==> config.mk <==
export PLATFORM = ihp-sg13g2
export DESIGN_NAME = tinyalu_requester
export DESIGN_NICKNAME = d
export VERILOG_FILES = /design/src/rtl/tinyalu_pkg.sv /design/src/rtl/tinyalu_requester_fifo.sv /design/src/rtl/tinyalu_requester.sv
export SDC_FILE = /design/constraint.sdc
export NUM_CORES = 1
export LEC_CHECK = 0
export BUFFER_PORTS_ARGS = -buffer_cell sg13g2_buf_2
export CAP_MARGIN = 20
export CORE_MARGIN = 17
export CORE_UTILIZATION = 41
export CTS_CLUSTER_SIZE = 7
export DETAILED_ROUTE_END_ITERATION = 7
export MAX_ROUTING_LAYER = Metal4
export PLACE_DENSITY = 0.63
export SLEW_MARGIN = 20
export SYNTH_ARGS = -nofsm -noshare
export SYNTH_HDL_FRONTEND = slang
export SYNTH_SLANG_ARGS = --single-unit
==> constraint.sdc <==
create_clock -name clk -period 2.9 [get_ports clk]
set_input_delay 0.29 -clock clk [delete_from_list [all_inputs] [get_ports clk]]
set_output_delay 0.29 -clock clk [all_outputs]
set_load 0.02 [all_outputs]
==> src/rtl/tinyalu_pkg.sv <==
// Shared types for the tinyalu requester: opcodes, the queued command record
// and the requester FSM states.
package tinyalu_pkg;

  typedef enum logic [2:0] {
    NO_OP = 3'b000,
    ADD   = 3'b001,
    AND   = 3'b010,
    XOR   = 3'b011,
    MUL   = 3'b100
  } op_e;

  // op is kept as raw bits because every 1xx encoding means multiply
  typedef struct packed {
    logic [7:0] a;
    logic [7:0] b;
    logic [2:0] op;
  } alu_cmd_t;

  typedef enum logic [1:0] {
    IDLE = 2'd0,
    WAIT = 2'd1,
    RESP = 2'd2,
    GAP  = 2'd3
  } req_state_e;

endpackage

==> src/rtl/tinyalu_requester_fifo.sv <==
// Small synchronous command FIFO; DEPTH must be a power of two so the
// pointers wrap naturally.
module requester_fifo
  import tinyalu_pkg::*;
#(
  parameter int DEPTH = 4
) (
  input  logic     clk,
  input  logic     reset_n,
  input  logic     push,
  input  alu_cmd_t wr_data,
  input  logic     pop,
  output alu_cmd_t rd_data,
  output logic     full,
  output logic     empty
);

  localparam int AW = (DEPTH > 1) ? $clog2(DEPTH) : 1;

  alu_cmd_t      mem [DEPTH];
  logic [AW-1:0] wr_ptr;
  logic [AW-1:0] rd_ptr;
  logic [AW:0]   count;
  logic          do_push;
  logic          do_pop;

  assign do_push = push && !full;
  assign do_pop  = pop && !empty;
  assign full    = (count == (AW+1)'(DEPTH));
  assign empty   = (count == '0);
  assign rd_data = mem[rd_ptr];

  always_ff @(posedge clk) begin
    if (do_push) mem[wr_ptr] <= wr_data;
  end

  always_ff @(posedge clk or negedge reset_n) begin
    if (!reset_n) begin
      wr_ptr <= '0;
      rd_ptr <= '0;
      count  <= '0;
    end else begin
      if (do_push) wr_ptr <= wr_ptr + AW'(1);
      if (do_pop)  rd_ptr <= rd_ptr + AW'(1);
      case ({do_push, do_pop})
        2'b10:   count <= count + (AW+1)'(1);
        2'b01:   count <= count - (AW+1)'(1);
        default: count <= count;
      endcase
    end
  end

endmodule

==> src/rtl/tinyalu_requester.sv <==
// Initiator front end for the tinyalu start/done protocol: queues commands,
// drives one at a time onto the ALU and returns result or timeout error.
module tinyalu_requester
  import tinyalu_pkg::*;
#(
  parameter int FIFO_DEPTH     = 4,
  parameter int TIMEOUT_CYCLES = 16
) (
  input  logic        clk,
  input  logic        reset_n,
  input  logic        cmd_valid,
  output logic        cmd_ready,
  input  logic [7:0]  cmd_a,
  input  logic [7:0]  cmd_b,
  input  logic [2:0]  cmd_op,
  output logic        alu_start,
  output logic [7:0]  alu_a,
  output logic [7:0]  alu_b,
  output logic [2:0]  alu_op,
  input  logic        alu_done,
  input  logic [15:0] alu_result,
  output logic        rsp_valid,
  input  logic        rsp_ready,
  output logic [15:0] rsp_result,
  output logic [2:0]  rsp_op,
  output logic        rsp_err,
  output logic        busy
);

  localparam int CW = $clog2(TIMEOUT_CYCLES);

  req_state_e  state, state_next;
  logic [CW-1:0] cnt, cnt_next;
  logic        start_next;
  logic [7:0]  a_next, b_next;
  logic [2:0]  op_next;
  logic        rsp_valid_next;
  logic [15:0] rsp_result_next;
  logic [2:0]  rsp_op_next;
  logic        rsp_err_next;

  alu_cmd_t    head;
  logic        fifo_full, fifo_empty, pop;

  requester_fifo #(.DEPTH(FIFO_DEPTH)) u_fifo (
    .clk     (clk),
    .reset_n (reset_n),
    .push    (cmd_valid && cmd_ready),
    .wr_data ('{a: cmd_a, b: cmd_b, op: cmd_op}),
    .pop     (pop),
    .rd_data (head),
    .full    (fifo_full),
    .empty   (fifo_empty)
  );

  assign cmd_ready = !fifo_full;
  assign busy      = (state != IDLE) || !fifo_empty;

  always_ff @(posedge clk or negedge reset_n) begin
    if (!reset_n) begin
      state      <= IDLE;
      cnt        <= '0;
      alu_start  <= 1'b0;
      alu_a      <= '0;
      alu_b      <= '0;
      alu_op     <= '0;
      rsp_valid  <= 1'b0;
      rsp_result <= '0;
      rsp_op     <= '0;
      rsp_err    <= 1'b0;
    end else begin
      state      <= state_next;
      cnt        <= cnt_next;
      alu_start  <= start_next;
      alu_a      <= a_next;
      alu_b      <= b_next;
      alu_op     <= op_next;
      rsp_valid  <= rsp_valid_next;
      rsp_result <= rsp_result_next;
      rsp_op     <= rsp_op_next;
      rsp_err    <= rsp_err_next;
    end
  end

  // GAP already holds start low for a cycle, so it may dispatch the next
  // command itself; this gives 4-cycle add and 7-cycle mul throughput.
  always_comb begin
    state_next      = state;
    cnt_next        = cnt;
    start_next      = alu_start;
    a_next          = alu_a;
    b_next          = alu_b;
    op_next         = alu_op;
    rsp_valid_next  = rsp_valid;
    rsp_result_next = rsp_result;
    rsp_op_next     = rsp_op;
    rsp_err_next    = rsp_err;
    pop             = 1'b0;

    unique case (state)
      IDLE, GAP: begin
        state_next = IDLE;
        if (!fifo_empty) begin
          pop = 1'b1;
          if (head.op == NO_OP) begin
            rsp_result_next = '0;
            rsp_op_next     = NO_OP;
            rsp_err_next    = 1'b0;
            rsp_valid_next  = 1'b1;
            state_next      = RESP;
          end else begin
            a_next     = head.a;
            b_next     = head.b;
            op_next    = head.op;
            start_next = 1'b1;
            cnt_next   = '0;
            state_next = WAIT;
          end
        end
      end
      WAIT: begin
        if (alu_done) begin
          rsp_result_next = alu_result;
          rsp_op_next     = alu_op;
          rsp_err_next    = 1'b0;
          rsp_valid_next  = 1'b1;
          start_next      = 1'b0;
          state_next      = RESP;
        end else if (cnt == CW'(TIMEOUT_CYCLES - 1)) begin
          rsp_result_next = '0;
          rsp_op_next     = alu_op;
          rsp_err_next    = 1'b1;
          rsp_valid_next  = 1'b1;
          start_next      = 1'b0;
          state_next      = RESP;
        end else begin
          cnt_next = cnt + CW'(1);
        end
      end
      RESP: begin
        if (rsp_ready) begin
          rsp_valid_next = 1'b0;
          state_next     = GAP;
        end
      end
      default: state_next = IDLE;
    endcase
  end

endmodule

After elaboration in Yosys (flattened, before gate mapping)
Memories as Yosys holds them, arrays and structs flattened.
Index checks and enable logic that the tools add are counted.
W data, S select, Z words.
- bits in registers: 54
- memory bits (writable): 76
- input port bits: 40
- output and inout port bits: 43
- logic and storage cells: 95
- memories kept: 1
- memory list (name ; words ; bits a word ; read ports ; clocked after memory_dff ; wr ports ; RTL line ; text):
    u_fifo.mem ; 4 ; 19 ; 1 ; 0 ; 1 ; tinyalu_requester_fifo.sv:20 ; alu_cmd_t mem [DEPTH];
- $add $sub $neg: 5
- equality and inequality tests: 14
- mux-type cells: 41
- bitwise gates (word level): 2
- reduce and logical (&&, ||, !) cells: 19
- operators with widths (kind ; count):
    $mux W16 ; 4
    $pmux W16 S2 ; 1
    $mux W1 ; 16
    $mux W4 ; 4
    $mux W3 ; 4
    $ne A2 B2 Y1 const B ; 6
    $pmux W3 S2 ; 2
    $reduce_and A4 Y1 ; 3
    $mux W2 ; 5
    $pmux W4 S2 ; 1
    $eq A2 B2 Y1 const B ; 3
    $logic_not A3 Y1 ; 2
    $pmux W2 S3 ; 1
    $reduce_bool A2 Y1 ; 3
    $reduce_and A5 Y1 ; 1
    $add A2 B1 Y2 const B ; 2
    $add A4 B1 Y4 const B ; 1
    $eq A2 B1 Y1 const B ; 2
    $eq A4 B4 Y1 const B ; 1
    $pmux W1 S2 ; 2
    $add A3 B1 Y3 const B ; 1
    $eq A3 B3 Y1 const B ; 1
    $logic_and A1 B1 Y1 ; 3
    $ne A3 B3 Y1 const B ; 1
    9 further kinds ; 11

Longest topological paths before layout
Gate-level depths: netlist of run 1.
- depth in word-level cells: 6
- gate-level depth with buffers: 8
- gate-level depth less buffers: 5

Cells and area by module
A second synthesis of run 1 with hierarchy kept.
- cells, all modules: 399
- area total of the unflattened synthesis: 10621.4 µm²
- by module, submodules not included (module ; instances ; cells an instance ; area an instance (µm²) ; seq. area each (µm²)):
    requester_fifo ; 1 ; 235 ; 6961.9 ; 4066.1
    tinyalu_requester ; 1 ; 164 ; 3659.6 ; 2302.5

Worst setup path after synthesis of run 1
OpenSTA, ideal clock, no wires.
- kind: register -> register
- from: register u_fifo.rd_ptr[0]
- to: register rsp_result[10]
- setup time: 119 ps
- arrival: 1149 ps
- required time: 2781 ps
- setup slack: 1632 ps
- cell stages (with the launch flop): 9
- path buffers: 3
- period minus slack after synthesis: 1268 ps
- path through: dfrbpq_1 buf_16 buf_16 mux4_1 or3_2 inv_2 o21ai_1 buf_8 a21o_1
- longest elaborated chain between the ends: 4
- RTL lines (element ; RTL line ; text):
    start, declared ; tinyalu_requester_fifo.sv:22 ; logic [AW-1:0] rd_ptr;
    start signal, assigned ; tinyalu_requester_fifo.sv:44 ; if (do_pop) rd_ptr <= rd_ptr + AW'(1);
    $mem_v2 Z4 W19 ; -- ;
    $logic_not A3 Y1 ; tinyalu_requester.sv:105 ; if (head.op == NO_OP) begin
    $ne A2 B2 Y1 (no source line) ; -- ;
    $reduce_and A4 Y1 (no source line) ; -- ;
    end signal, assigned ; tinyalu_requester.sv:79 ; rsp_result <= rsp_result_next;
    end, declared ; tinyalu_requester.sv:24 ; output logic [15:0] rsp_result,
No other way between the ends.
A chain may end at the register's enable or synchronous reset.

Worst setup path in the final report of run 1
- from: register u_fifo.rd_ptr[1]
- to: register rsp_result[9]
Same word-level chain as after synthesis.

==> results of run 1 <==
==> where the power goes <==
part           total [mW]  switching (mW)  internal (mW)
Sequential           3.98           0.328           3.66
Clock                2.28           0.642           1.63
Combinational        2.17           0.907           1.27
==> kinds of logic after synthesis <==
logic type	after synthesis	share of synthesized area, %
mux	114	23.5
simple gates	65	5.67
buf+inv	33	4.37
other cells	1	0.0696
xor+xnor	8	1.11
compound gates	39	4.26
flops	130	61.1
==> critical path: stages, from the launching register on <==
cell      delay (ns)
dfrbpq_1        0.21
buf_1           0.24
mux4_1          0.17
or3_2           0.12
inv_2           0.03
o21ai_1         0.28
buf_1           0.22
buf_1           0.18
a21o_1          0.14
==> metal layers <==
metal,part of all wire [%],track usage [%]
Metal4,1.3,0
Metal5,0,-
Metal2,51,15.1
Metal3,48,10.9
==> cell type report <==
cell class | instances | area (sq um)
clock buffer | 49 | 1500
clock inverter | 2 | 10.9
fill | 1291 | 11600
inverter | 9 | 50.8
multi-input combinational | 226 | 3600
sequential | 130 | 6370
tie | 76 | 552
timing repair buffer | 110 | 947
==> cell usage in the layout (no fill, tap or decap), types with 5 or more instances in the layout <==
| cell type | synthesis | layout |
|---|---|---|
| a21o_1 | 23 | 23 |
| and2_1 | 22 | 22 |
| inv_1 | 8 | 10 |
| mux4_1 | 19 | 19 |
| mux2_1 | 95 | 95 |
| buf_16 | 2 | 16 |
| buf_2 | 7 | 82 |
| dfrbpq_1 | 130 | 130 |
| nor2_1 | 10 | 10 |
| nand2_1 | 8 | 8 |
| nand2b_1 | 5 | 5 |
| o21ai_1 | 10 | 10 |
| buf_1 | 3 | 28 |
| tiehi | 1 | 76 |
| buf_8 | 6 | 33 |
==> state kept, by name, summed over array words and instances, names as in the netlist <==
register       flops
alu_a              8
alu_b              8
alu_op             3
alu_start          1
cnt                4
rsp_err            1
rsp_op             3
rsp_result        16
rsp_valid          1
state              2
u_fifo.count       3
u_fifo.mem        76
u_fifo.rd_ptr      2
u_fifo.wr_ptr      2
==> metrics by stage <==
| stage | cells | util (%) | setup WS [ns] | cell area, sq um |
|---|---|---|---|---|
| global placement | 551 | 46.8 | 1.14 | 11500 |
| global route | 602 | 52.9 | 0.957 | 13000 |
| finish | 602 | 52.9 | 1.19 | 13000 |
| CTS | 602 | 52.9 | 1.14 | 13000 |
| detailed placement | 551 | 46.8 | 1.14 | 11500 |
| floorplan | 465 | - | 1.63 | 11000 |
==> final timing paths <==
check                                 start  slack (ns)             end
max                        u_fifo.rd_ptr[1]        1.19   rsp_result[9]
min                               rsp_ready        0.09       rsp_valid
max reg2reg                u_fifo.rd_ptr[1]        1.19   rsp_result[9]
min reg2reg                       alu_start        0.28       alu_start
max in group asynchronous           reset_n        2.15        alu_a[7]
min in group asynchronous           reset_n        0.17  rsp_result[15]
==> impl_metrics.yaml, run 1 <==
sta:
  rsz0062_at_grt: "no"
  drv_fanout: 1
  final_hold_viol_count: 0
  setup_viol: 0
  fin_tns_setup_ns: 0
  period_minus_slack_ns: 1.71
  maxSlewViolCount: 0
  finalCritPeriodShare_pct: 59.1
  worst_pin_slew_ns: 0.550
  fin_worst_skew_ns: 0.00683
  hold_slack_ns: 0.0934
  slew_headroom_pct: 78.1
  fmax_ghz: 0.584
placed_design:
  dp_hpwl_um: 12500
  port_buffers: 82
  place_congestion: 0.581
cts:
  htreeDepth: 5
  cts_tree: "done"
  root_buffer: "buf_8"
  numCtsBuffers: 49
  cts.sinks: 130
  ctsResizeCount: 0
  clkTransAtPathRegs_ns: 0.02
  postCtsSetupBuffers: 0
  insertion_delay_ns: 0.37
  holdBufCountCts: 0
  clk_path_buf_depth: 3
final_layout:
  areaGrowthSynthToFinish_pct: 24.9
  drive_gt1_share_pct: 22.8
  nets: 642
  antenna_cells: 0
grt:
  grt_pass1_wl_um: 27000
  grt_antenna_before_repair: 0
  globalRouteOverflowTotal: 0
  grtUsageTotal_pct: 8.84
  grt_pass1_vias: 3863
  grt_max_degree: 17
worst_hold_path:
  min_path_type: "input port to register"
  holdPathStages: 2
power:
  p_total_mw: 8.43
  peakVddDrop_v: 0.00770
  p_leak_nw: 829
  power_density_mw_per_mm2: 647
floorplanning:
  taps: 0
  die_w_um: 194
  pin_count: 83
  dieHeight_um: 194
  die-area_sq_mm: 0.0374
  rows: 41
  start_util_pct: 42.4
  core_sq_mm: 0.0246
status:
  outcome: "finished, violations left"
  violations: "max-fanout violations"
routing:
  drc: 0
  first_pass_iters: 4
  postRouteAntennaNets: 0
  routed_via_density: 5.72
  drt-initial-drc-count: 137
  vias: 3444
  post_drt_wl_per_cell_um: 28.6
  wl_metal2_um: 8710
  wl_metal3_um: 8280
  wl_metal4_um: 227
  wirelength_um: 17200
critical_path:
  worstPathRequired_ns: 3.15
  endpoint_kind: "register"
  critPathLaunchType: "register"
  path_class: "register to register"
  r2r_cells: 8
  arrival_ns: 1.96
  path_max_fanout: 8
run:
  max_cap_viol_count: 0
synth:
  synth.most_common_cell: "dfrbpq_1"
  yosysWarnings: 1
  synth_top_area_share_pct: 61.1
  synth_area_leaders: "dfrbpq_1 61%, mux2_1 17%, mux4_1 6.9%, a21o_1 2.8%, and2_1 1.9%"
  synth-seq-cells: 130
  synth_common_cells: "130 x dfrbpq_1, 95 x mux2_1, 23 x a21o_1, 22 x and2_1, 19 x mux4_1"
  syn_avg_cell_area_sq_um: 26.7
  syn_inst: 390
  synth_area_leader_cell: "dfrbpq_1"
  synth_ff_type: "dfrbpq_1"
  synth.cell_area_sq_mm: 0.0104
  yosysSeqAreaShare_pct: 61.1
  yosys.cell_types.count: 33
Power figures use the tool's default switching activity.
==> run 2, diff against run 1 <==
--- a/config.mk
+++ b/config.mk
@@ -12,7 +12,7 @@
 export CTS_CLUSTER_SIZE = 7
 export DETAILED_ROUTE_END_ITERATION = 7
 export MAX_ROUTING_LAYER = Metal4
-export PLACE_DENSITY = 0.63
+export PLACE_DENSITY = 0.65
 export SLEW_MARGIN = 20
 export SYNTH_ARGS = -nofsm -noshare
 export SYNTH_HDL_FRONTEND = slang
==> constraint.sdc (replaced) <==
create_clock -name clk -period 1.5 [get_ports clk]
set_input_delay 0.15 -clock clk [delete_from_list [all_inputs] [get_ports clk]]
set_output_delay 0.15 -clock clk [all_outputs]
set_load 0.02 [all_outputs]
==> impl_metrics.yaml, run 2 (synthesized netlist as in run 1, its figures left out) <==
sta:
  fin_worst_skew_ns: 0.00972
  worst_pin_slew_ns: 0.332
  rsz0062_at_grt: "no"
  finalCritPeriodShare_pct: 92.6
  slew_headroom_pct: 86.7
  maxSlewViolCount: 0
  fmax_ghz: 0.720
  worst_slack_ns: 0.111
  final_hold_viol_count: 0
  drv_fanout: 1
  period_minus_slack_ns: 1.39
  setup_viol: 0
  fin_tns_setup_ns: 0
grt:
  grt_antenna_before_repair: 0
  grt_pass1_vias: 4005
  grt_max_degree: 17
  grtUsageTotal_pct: 9.05
  globalRouteOverflowTotal: 0
  grt_pass1_wl_um: 27700
cts:
  cts_tree: "done"
  insertion_delay_ns: 0.37
  clk_path_buf_depth: 3
  numCtsBuffers: 49
  postCtsSetupBuffers: 0
  root_buffer: "buf_8"
  clkTransAtPathRegs_ns: 0.02
  htreeDepth: 5
  cts.sinks: 130
run:
  max_cap_viol_count: 0
final_layout:
  layout_common_cells: "129 x dfrbpq_1, 95 x mux2_1, 90 x buf_2"
  top_regs: "u_fifo.mem x76, rsp_result x16"
  antenna_cells: 0
  top_register: "u_fifo.mem"
  finalNonFillerCells: 642
  fill_cells: 1224
  finish.utilization_pct: 55.5
  largest_register_ffs: 76
  layout_commonest_cell: "dfrbpq_1"
  areaGrowthSynthToFinish_pct: 31.1
  seqCellArea_sq_mm: 0.00637
  multiInputGateArea_sq_mm: 0.00360
  drive_gt1_share_pct: 23.5
  nets: 682
floorplanning:
  dieHeight_um: 194
  die-area_sq_mm: 0.0374
  start_util_pct: 42.4
  rows: 41
  pin_count: 83
  die_w_um: 194
  taps: 0
  core_sq_mm: 0.0246
routing:
  vias: 3609
  post_drt_wl_per_cell_um: 27.9
  routed_via_density: 5.62
  first_pass_iters: 4
  postRouteAntennaNets: 0
  drc: 0
  wirelength_um: 17900
  drt-initial-drc-count: 114
status:
  outcome: "finished, violations left"
  violations: "max-fanout violations"
critical_path:
  max_stage_delay_ns: 0.33
  path_class: "register to register"
  crit_path_cell_trace: "buf_1 > buf_1 > mux4_1 > mux2_1"
  endpoint_kind: "register"
  critPathLaunchType: "register"
  path_max_fanout: 7
  critPathSlowestCell: "buf_1"
  crit_path_frequent_cell: "buf_1"
  arrival_ns: 1.63
  worstPathRequired_ns: 1.74
power:
  peakVddDrop_v: 0.0114
  p_leak_nw: 807
  p_total_mw: 16.5
  power.share.switching_pct: 22.3
  p_comb_share_pct: 26.8
  p_sw_mw: 3.69
  power.internal_mw: 12.8
  power_density_mw_per_mm2: 1210
  power_frac_seq_pct: 46.6
  power_frac_clock_pct: 26.6
placed_design:
  port_buffers: 82
  pre_cts_slack_ns: 0.0362
  dp.cells: 560
  dp_hpwl_um: 12900
  place_congestion: 0.603
worst_hold_path:
  min_path_type: "input port to register"
-- run 2: per-layer routing --
metal   track usage, %  wire [um]
Metal5               -          0
Metal4               0        176
Metal3            10.9       8360
Metal2            15.7       9370
-- run 2: what timing repair did --
action                                  in CTS  in global routing
endpoints found under the setup margin       0                 13
gates resized for setup                      0                  2
hold buffers                                24                  7
hold endpoints to repair                    54                  9
-- run 2: layout make-up --
cell class              count  area share, %
inverters                   9          0.372
repair buffers            150           11.6
clock buffers              49           11.0
flip-flops and latches    130           46.6
clock inverters             2         0.0796
multi-input cells         226           26.3
tie cells                  76           4.03
-- run 2: critical path: cells and delay by family (launching register included) --
family,cells,cell delay [ns]
multiplexers,2,0.43
buffers and inverters,2,0.60
flip-flops,1,0.23
-- run 2: worst paths after layout --
| path | startpoint | end | slack [ns] | depth (start not counted) |
|---|---|---|---|---|
| worst max-delay path | u_fifo.rd_ptr[0] | alu_a[0] | 0.11 | 4 |
| max in group asynchronous | reset_n | alu_op[1] | 1.00 | 3 |
| min in group asynchronous | reset_n | state[0] | 0.04 | 1 |
| worst min-delay path | cmd_op[0] | u_fifo.mem[2][0] | 0.02 | 2 |
| worst min register to register | alu_start | alu_start | 0.29 | 2 |
| worst max register to register | u_fifo.rd_ptr[0] | alu_a[0] | 0.11 | 4 |
-- run 2: power groups by stage --
stage	clock network (mW)	registers [mW]	logic, mW
2_1_floorplan	0	7.74	3.49
3_3_place_gp	0	7.72	4.29
3_5_place_dp	0	7.75	4.42
4_1_cts	4.45	7.73	4.45
5_1_grt	4.64	7.85	4.81
6_report	4.40	7.71	4.42
-- run 2: stage by stage --
step | cell area, sq um | hold slack [ns]
after floorplan | 11000 | 0.229
after global placement | 11700 | 0.273
after detailed placement | 11700 | 0.277
after CTS | 13600 | 0.000875
after global routing | 13700 | -0.00210
final | 13700 | 0.0165
